## config.mk

```make
export PLATFORM = ihp-sg13g2
export DESIGN_NAME = apb_slave_regfile
export DESIGN_NICKNAME = d
export VERILOG_FILES = /design/src/rtl/apb_pkg.sv /design/src/rtl/apb_slave_regbank.sv /design/src/rtl/apb_slave_regfile.sv
export SDC_FILE = /design/constraint.sdc
export NUM_CORES = 1
export LEC_CHECK = 0
export ABC_AREA = 1
export CAP_MARGIN = 20
export CORE_ASPECT_RATIO = 0.6
export CORE_MARGIN = 20
export CORE_UTILIZATION = 45
export CTS_CLUSTER_SIZE = 8
export DETAILED_ROUTE_END_ITERATION = 6
export DONT_BUFFER_PORTS = 1
export SLEW_MARGIN = 20
export SYNTH_ARGS = -nofsm -noshare
export SYNTH_HDL_FRONTEND = slang
export SYNTH_SLANG_ARGS = --single-unit
export TNS_END_PERCENT = 20
```

## constraint.sdc

```tcl
create_clock -name pclk -period 3.7 [get_ports pclk]
set_clock_uncertainty 0.15 [all_clocks]
set_input_delay 0.37 -clock pclk [delete_from_list [all_inputs] [get_ports pclk]]
set_output_delay 0.37 -clock pclk [all_outputs]
set_load 0.1 [all_outputs]
```

## src/rtl/apb_pkg.sv

```systemverilog
// Shared state encoding and sizing helpers for the APB register-file completer.
// No timing of its own; used by apb_slave_regfile and apb_slave_regbank.
package apb_pkg;
  localparam int APB_DEF_WIDTH    = 16;
  localparam int APB_DEF_NUM_REGS = 16;

  typedef enum logic [1:0] {
    IDLE  = 2'd0,
    WAIT  = 2'd1,
    READY = 2'd2
  } state_t;

  // Bits needed to index n entries, kept at 1 or more so a one-entry bank still has a port.
  function automatic int idx_w(input int n);
    return (n > 1) ? $clog2(n) : 1;
  endfunction

  localparam int APB_DEF_IDX_W = idx_w(APB_DEF_NUM_REGS);
endpackage

```

## src/rtl/apb_slave_regbank.sv

```systemverilog
// Register array: one synchronous write port, one combinational read port (0 when out of range).
// Write lands on the clock edge where we is high; there is no backpressure and the bank is always ready.
module apb_slave_regbank
  import apb_pkg::*;
#(
  parameter int WIDTH    = APB_DEF_WIDTH,
  parameter int NUM_REGS = APB_DEF_NUM_REGS,
  parameter int IW       = idx_w(NUM_REGS)
) (
  input  logic             clk,
  input  logic             rst,
  input  logic             we,
  input  logic [IW-1:0]    waddr,
  input  logic [WIDTH-1:0] wdata,
  input  logic [IW-1:0]    raddr,
  output logic [WIDTH-1:0] rdata
);
  localparam logic [IW:0] NR = (IW + 1)'(NUM_REGS);

  logic [WIDTH-1:0] regs [NUM_REGS];
  logic             waddr_ok;
  logic             raddr_ok;

  // Only matters when NUM_REGS is not a power of two and the index can exceed the array.
  assign waddr_ok = ({1'b0, waddr} < NR);
  assign raddr_ok = ({1'b0, raddr} < NR);

  always_ff @(posedge clk) begin
    if (rst) begin
      for (int i = 0; i < NUM_REGS; i++) begin
        regs[i] <= '0;
      end
    end else if (we && waddr_ok) begin
      regs[waddr] <= wdata;
    end
  end

  assign rdata = raddr_ok ? regs[raddr] : '0;
endmodule

```

## src/rtl/apb_slave_regfile.sv

```systemverilog
// APB completer over a register bank; pready/prdata/pslverr registered, pslverr enabled by APB_SLVERR_EN.
// Latency: setup cycle, then WAIT_CYCLES wait states, then a single pready cycle; a master abort returns to IDLE.
module apb_slave_regfile
  import apb_pkg::*;
#(
  parameter int WIDTH       = APB_DEF_WIDTH,
  parameter int NUM_REGS    = APB_DEF_NUM_REGS,
  parameter int WAIT_CYCLES = 1
) (
  input  logic             pclk,
  input  logic             preset,
  input  logic             pselect,
  input  logic             penable,
  input  logic             pwrite,
  input  logic [WIDTH-1:0] paddr,
  input  logic [WIDTH-1:0] pwdata,
  output logic             pready,
  output logic [WIDTH-1:0] prdata,
  output logic             pslverr
);
  localparam int             IW       = idx_w(NUM_REGS);
  localparam int             CW       = idx_w(WAIT_CYCLES + 1);
  localparam logic [WIDTH:0] NR       = (WIDTH + 1)'(NUM_REGS);
  localparam logic [CW-1:0]  CNT_LOAD = CW'(WAIT_CYCLES);
  localparam logic [CW-1:0]  CNT_ONE  = CW'(1);

  state_t           state;
  state_t           state_nxt;
  logic [CW-1:0]    cnt;
  logic [WIDTH-1:0] lat_addr;
  logic [WIDTH-1:0] lat_wdata;
  logic             lat_write;

  logic             take_setup;
  logic             enter_ready;
  logic             commit;
  logic [WIDTH-1:0] cur_addr;
  logic             cur_write;
  logic             cur_ok;
  logic [WIDTH-1:0] bank_rdata;
  logic [WIDTH-1:0] rdata_nxt;
  logic             err_nxt;

  always_ff @(posedge pclk) begin
    if (preset) begin
      state <= IDLE;
    end else begin
      state <= state_nxt;
    end
  end

  always_comb begin
    state_nxt = state;
    unique case (state)
      IDLE: begin
        if (pselect && !penable) begin
          state_nxt = (WAIT_CYCLES == 0) ? READY : WAIT;
        end
      end
      WAIT: begin
        if (!pselect) begin
          state_nxt = IDLE;
        end else if (cnt == CNT_ONE) begin
          state_nxt = READY;
        end
      end
      READY:   state_nxt = IDLE;
      default: state_nxt = IDLE;
    endcase
  end

  // In the setup cycle the latches are not loaded yet, so a zero-wait read must look at the live bus.
  always_comb begin
    take_setup  = (state == IDLE) && pselect && !penable;
    cur_addr    = take_setup ? paddr  : lat_addr;
    cur_write   = take_setup ? pwrite : lat_write;
    cur_ok      = ({1'b0, cur_addr} < NR);
    enter_ready = (state_nxt == READY);
    commit      = (state == READY) && pselect && lat_write && cur_ok;
    rdata_nxt   = (enter_ready && !cur_write && cur_ok) ? bank_rdata : '0;
`ifdef APB_SLVERR_EN
    err_nxt     = enter_ready && !cur_ok;
`else
    err_nxt     = 1'b0;
`endif
  end

  always_ff @(posedge pclk) begin
    if (preset) begin
      cnt       <= '0;
      lat_addr  <= '0;
      lat_wdata <= '0;
      lat_write <= 1'b0;
      pready    <= 1'b0;
      prdata    <= '0;
      pslverr   <= 1'b0;
    end else begin
      if (take_setup) begin
        lat_addr  <= paddr;
        lat_write <= pwrite;
        lat_wdata <= pwdata;
        cnt       <= CNT_LOAD;
      end else if ((state == WAIT) && (cnt != '0)) begin
        cnt <= cnt - CNT_ONE;
      end
      pready  <= enter_ready;
      prdata  <= rdata_nxt;
      pslverr <= err_nxt;
    end
  end

  apb_slave_regbank #(
    .WIDTH    (WIDTH),
    .NUM_REGS (NUM_REGS),
    .IW       (IW)
  ) u_bank (
    .clk   (pclk),
    .rst   (preset),
    .we    (commit && !preset),
    .waddr (lat_addr[IW-1:0]),
    .wdata (lat_wdata),
    .raddr (cur_addr[IW-1:0]),
    .rdata (bank_rdata)
  );
endmodule

```

==> results of run 1 <==
-- worst max-delay path, cell delays in order, from the launching register on --
cell	delay [ns]
dfrbpq_1	0.18
nor2_2	0.14
nand2_2	0.15
buf_1	0.20
buf_1	0.12
nand2_1	0.04
o21ai_1	0.07
nor2_1	0.08
nand2_1	0.11
nor3_2	0.28
buf_1	0.21
nand3_1	0.63
nand2_2	0.34
o21ai_1	0.12
-- cell families after synthesis --
group	synth area share
other	0.000509
flip-flops	0.529
AO/OA/AOI/OAI	0.142
buffers and inverters	0.106
AND/OR/NAND/NOR	0.223
-- path summary, 6_finish.rpt --
kind              slack [ns]  depth (start not counted)                  to
hold / removal          0.03                          1         lat_addr[0]
hold reg to reg         0.14                          2  u_bank.regs[12][0]
setup reg to reg        0.74                         13   u_bank.regs[6][3]
setup / recovery        0.74                         13   u_bank.regs[6][3]
-- layer usage --
layer,vias to the layer above,share of wire
Metal5,-,0.0014
Metal4,15,0.026
Metal3,348,0.53
Metal2,6238,0.44
Metal1,6953,-
-- cells in the final DEF, fill, tap and decap left out, types with 7 or more instances in the layout --
cell type	instances
nand2_1	279
nand3_1	391
nand2_2	15
nor2_1	34
buf_2	7
inv_1	155
nor2_2	7
buf_16	49
nand2b_1	7
nand4_1	9
tiehi	308
a21oi_1	166
inv_2	9
buf_1	218
o21ai_1	279
dfrbpq_1	308
-- metrics by stage --
step                power (W)  setup slack (ns)   util  hold WS, ns  instance area, um2
floorplan             0.00493              1.72      -        0.119               30700
global placement      0.00508             0.748  0.494        0.130               30300
detailed placement    0.00509             0.631  0.494        0.132               30300
CTS                   0.00801             0.784  0.531      0.00542               32600
global route          0.00821             0.511  0.532      0.00448               32600
finish                0.00802             0.742  0.532       0.0256               32600
-- state kept, by name (all words and copies together) (netlist names) --
| name | flops |
|---|---|
| cnt | 1 |
| lat_wdata | 16 |
| lat_write | 1 |
| u_bank.regs | 256 |
| prdata | 16 |
| lat_addr | 16 |
| state | 2 |
-- power by group through the flow --
stage | sequential, W | clock, W | combinational [W]
floorplan | 0.00458 | 0 | 0.000343
global placement | 0.00460 | 0 | 0.000480
detailed placement | 0.00460 | 0 | 0.000485
CTS | 0.00456 | 0.00296 | 0.000490
global route | 0.00457 | 0.00308 | 0.000563
finish | 0.00457 | 0.00295 | 0.000506
-- cell type report --
type                            instances  area, um2
Clock buffer                           49       2220
Clock inverter                          1       10.9
Fill cell                            3461      28700
Inverter                              166        931
Multi-Input combinational cell       1199      10400
Sequential cell                       308      15100
Tie cell                              309       2240
Timing Repair Buffer                  229       1710
==> results.py, run 1 <==
metrics = {
    "run_status": {
        "status": "finished clean",
    },
    "clock_network": {
        "cts_tree": "built",
        "cts_resized": 0,
        "postCtsSetupBuffers": 0,
        "cts_hold_buffers": 2,
        "clock-sinks": 308,
        "htreeDepth": 3,
        "clockBufferDepth": 3,
        "cts_root_buf": "buf_16",
        "clk_pin_slew_ns": 0.02,
        "numCtsBuffers": 48,
        "clk_latency_ns": 0.28,
    },
    "timing": {
        "rsz0062_at_grt": "false",
        "drv_fanout": 0,
        "finalCritPeriodShare": 0.799,
        "layout_min_cycle_time_ns": 2.96,
        "setup_viol": 0,
        "tns_ns": 0,
        "tightest_slew_ns": 0.762,
        "hold_violations": 0,
        "slew_violations": 0,
        "max_slew_margin": 0.696,
        "max_clock_freq_mhz": 338,
    },
    "grt": {
        "grt_pass1_wl_mm": 101,
        "gr-usage-metal4": 0.0000499,
        "grt_overflow_total": 0,
        "grtUsagemetal2": 0.210,
        "antenna_found_initial": 0,
        "globalRouteTotalUtil": 0.103,
        "grt_start_max_net_pins": 18,
        "top_usage_layer": "Metal2",
        "grt_pass1_vias": 14000,
        "gr-usage-metal3": 0.201,
    },
    "synthesis": {
        "synth_seq_cells": 308,
        "yosysMostFrequentCell": "nand3_1",
        "postSynthCellCount": 1851,
        "synth.area.top_cells": "dfrbpq_1, nand3_1, o21ai_1, nand2_1, a21oi_1",
        "ys_seq_area_frac": 0.529,
        "synth_cell_types": 26,
        "synth_flop_cell": "dfrbpq_1",
        "ys_warn_count": 1,
        "synth_common_cells": "nand3_1, dfrbpq_1, nand2_1, o21ai_1, a21oi_1",
        "post_synth.cell_area_avg_um2": 15.4,
        "yosysTopAreaCellShare": 0.529,
        "synth_area_um2": 28500,
        "synth_top_area_cell": "dfrbpq_1",
    },
    "pwr": {
        "pwr-share-clk": 0.367,
        "ir_drop_uv": 13500,
        "p_sw_frac": 0.178,
        "power.density_nw_per_um2": 246,
        "p_int_w": 0.00659,
        "combPwrFrac": 0.063,
        "power_frac_seq": 0.569,
        "switchingPower_w": 0.00143,
        "leakage_nw": 1940,
    },
    "die": {
        "initial_core_util": 0.465,
        "core-area_um2": 61300,
        "design.portCount": 55,
        "dieArea_um2": 85800,
        "fp-row-count": 50,
        "die_h_um": 235,
        "tap_cells": 0,
        "fp.dieW_um": 365,
    },
    "setup_path": {
        "rr_startpoint": "state[1]",
        "critPathCaptureType": "register",
        "critPathRequiredTime_ns": 3.69,
        "path_max_fanout": 8,
        "start_kind": "register",
        "critical_path.startpoint": "state[1]",
        "critical_path_class": "register to register",
        "crit_arrival_ns": 2.95,
    },
    "detailed_routing": {
        "dr.pass1.iters": 5,
        "drtAntennaViolNets": 0,
        "wl_metal2_mm": 29.8,
        "drt-total-wl_mm": 67.5,
        "wl_metal4_mm": 1.75,
        "wl_per_cell_um": 29.9,
        "wl_metal3_mm": 35.9,
        "dr_total_vias": 13600,
        "post-route-drc-count": 0,
        "via_per_inst": 5.99,
        "drt_iter0_drc": 697,
    },
    "placed_design": {
        "port_buffers": 0,
        "dpl.hpwl_mm": 52.5,
        "gp_congestion": 0.512,
        "place_inst": 2206,
    },
    "worst_hold_path": {
        "hold_path_class": "input pin to register",
        "hold_start": "preset",
    },
    "layout": {
        "drive_gt1_frac": 0.0416,
        "area_growth_pct": 14.3,
        "instances_no_fill": 2261,
        "layout.nets": 2298,
        "antenna_cells": 0,
    },
    "job": {
        "drv_cap": 0,
    },
}
Power figures use the tool's default switching activity.
==> inputs of run 2 (changes only) <==
==> constraint.sdc (replaced) <==
create_clock -name pclk -period 2.4 [get_ports pclk]
set_clock_uncertainty 0.15 [all_clocks]
set_input_delay 0.24 -clock pclk [delete_from_list [all_inputs] [get_ports pclk]]
set_output_delay 0.24 -clock pclk [all_outputs]
set_load 0.1 [all_outputs]
==> run 2 against run 1 <==
Effect of this change: clock power is 54% higher; final cell count grew 2.6%; combinational power is 68% higher; routed wire length barely moved; utilization up 1.5 points; worst setup slack got worse by 0.62 ns; critical path depth rose by 2; register-to-register slack got worse by 0.62 ns; sequential power grew 54%; die area unchanged; maximum frequency increased by 30%; global-route usage hardly changed.
==> results.py, run 2 (synthesis results as in run 1) <==
metrics = {
    "detailed_routing": {
        "post-route-drc-count": 0,
        "drtAntennaViolNets": 0,
        "drt-total-wl_mm": 67.5,
        "dr.pass1.iters": 4,
        "highest_layer": "Metal5",
        "dr_total_vias": 13700,
        "wl_per_cell_um": 29.1,
        "wl_metal3_mm": 35.5,
        "wl_metal2_mm": 30.1,
        "via_per_inst": 5.92,
        "wl_metal4_mm": 1.75,
        "drt_iter0_drc": 700,
    },
    "timing": {
        "tightest_slew_ns": 0.533,
        "max_clock_freq_mhz": 439,
        "rsz0062_at_grt": "true",
        "setup_viol": 0,
        "layout_min_cycle_time_ns": 2.28,
        "slew_violations": 0,
        "fin_ws_ns": 0.122,
        "hold_violations": 0,
        "tns_ns": 0,
        "finalCritPeriodShare": 0.949,
        "drv_fanout": 0,
        "max_slew_margin": 0.788,
    },
    "pwr": {
        "power.density_nw_per_um2": 371,
        "ir_drop_uv": 19800,
        "leakage_nw": 1900,
        "p_total_w": 0.0124,
    },
    "grt": {
        "globalRouteTotalUtil": 0.103,
        "grt_start_max_net_pins": 20,
        "grt_pass1_vias": 14100,
        "antenna_found_initial": 0,
        "grt_pass1_wl_mm": 101,
        "grt_overflow_total": 0,
    },
    "placed_design": {
        "dpl.hpwl_mm": 52.4,
        "gp_congestion": 0.512,
        "placed_area_um2": 30800,
        "place_ws_ns": 0.00805,
        "port_buffers": 0,
    },
    "setup_path": {
        "cp_common_cell": "buf_2",
        "critPathCaptureType": "register",
        "path_buf_inv": 6,
        "reg2reg_slack_ns": 0.12,
        "critPathRequiredTime_ns": 2.40,
        "path_max_fanout": 8,
        "start_kind": "register",
        "path_delay_family": "buffers and inverters",
        "worst_path_largest_cell_delay_ns": 0.22,
        "worstPathCellList": "nor2_2 > nand2_2 > buf_4 > buf_2 > nand2_1 > o21ai_1 > buf_2 > buf_2 > buf_2 > buf_1 > a21oi_1 > o21ai_1 > nand3_1 > a21oi_1 > nor2_1",
        "critical-path-slowest-cell": "dfrbpq_1",
        "critical_path.startpoint": "state[0]",
        "r2r_end": "prdata[10]",
        "critical_path_class": "register to register",
        "rr_startpoint": "state[0]",
        "crit_arrival_ns": 2.28,
        "reg2reg_depth": 15,
    },
    "layout": {
        "antenna_cells": 0,
        "final_cell_area_um2": 33500,
        "drive_gt1_frac": 0.0655,
        "area_growth_pct": 17.5,
        "largest_reg_flops": 256,
        "layout_commonest_cell": "nand3_1",
        "largest_register": "u_bank.regs",
        "layout.nets": 2356,
        "final_cell_mix": "nand3_1, dfrbpq_1, tiehi",
    },
    "worst_hold_path": {
        "hold_start": "paddr[15]",
        "worst_hold_path.endpoint": "lat_addr[15]",
        "min_path_cells": 3,
        "hold_path_class": "input pin to register",
    },
    "clock_network": {
        "clock-sinks": 308,
        "numCtsBuffers": 48,
        "clockBufferDepth": 3,
        "clk_latency_ns": 0.28,
        "clk_pin_slew_ns": 0.02,
        "cts_root_buf": "buf_16",
        "htreeDepth": 3,
        "cts_tree": "built",
    },
    "die": {
        "fp.dieW_um": 365,
        "die_h_um": 235,
        "fp-row-count": 50,
        "design.portCount": 55,
        "core-area_um2": 61300,
        "dieArea_um2": 85800,
        "initial_core_util": 0.465,
        "tap_cells": 0,
    },
    "job": {
        "drv_cap": 0,
    },
    "run_status": {
        "status": "finished clean",
    },
}
run 2: cell count changes in the layout (fill, tap and decap cells not counted), sizes merged:
| cell | delta |
|---|---|
| buf | +38 |
| dlygate4sd3 | +20 |
run 2: worst max path at each step:
stage	end	slack [ns]	depth (start not counted)
after floorplan	u_bank.regs[10][10]	0.42	16
final	prdata[10]	0.12	15
after detailed placement	u_bank.regs[1][2]	0.008	16
after global routing	u_bank.regs[12][1]	-0.01	16
after CTS	u_bank.regs[6][8]	0.03	13
after global placement	u_bank.regs[1][2]	0.004	16
run 2: timing repair:
item,CTS,global route
hold endpoints to repair,30,0
endpoints found under the setup margin,3,209
pin swaps,0,1
setup buffers,3,2
resized for setup,0,5
hold buffers,22,0
run 2: layer usage:
| layer | up-vias | global-route usage |
|---|---|---|
| Metal5 | - | 0 |
| Metal4 | 6 | 0.000799 |
| Metal2 | 6327 | 0.212 |
| Metal3 | 329 | 0.198 |
| Metal1 | 7069 | - |
run 2: area by class of cell:
type	count	area, um2
Clock buffer	49	2220
Clock inverter	1	10.9
Fill cell	3466	27800
Inverter	166	931
Multi-Input combinational cell	1199	10400
Sequential cell	308	15100
Tie cell	309	2240
Timing Repair Buffer	287	2610
run 2: power by group:
group          switching (W)  internal, W
sequential         0.0000397      0.00700
clock                0.00157      0.00297
combinational       0.000617     0.000232
total                0.00223       0.0102
run 2: per-stage QoR:
step           instances  hold WS (ns)  utilization
2_1_floorplan       2158         0.119            -
3_3_place_gp        2239         0.129        0.503
3_5_place_dp        2239         0.133        0.503
4_1_cts             2314       0.00652        0.545
5_1_grt             2319        0.0355        0.546
6_report            2319        0.0388        0.546
run 2: tightest hold or removal path: cells and delay by family:
kind	cells	cell delay (ns)
simple gates	3	0.18
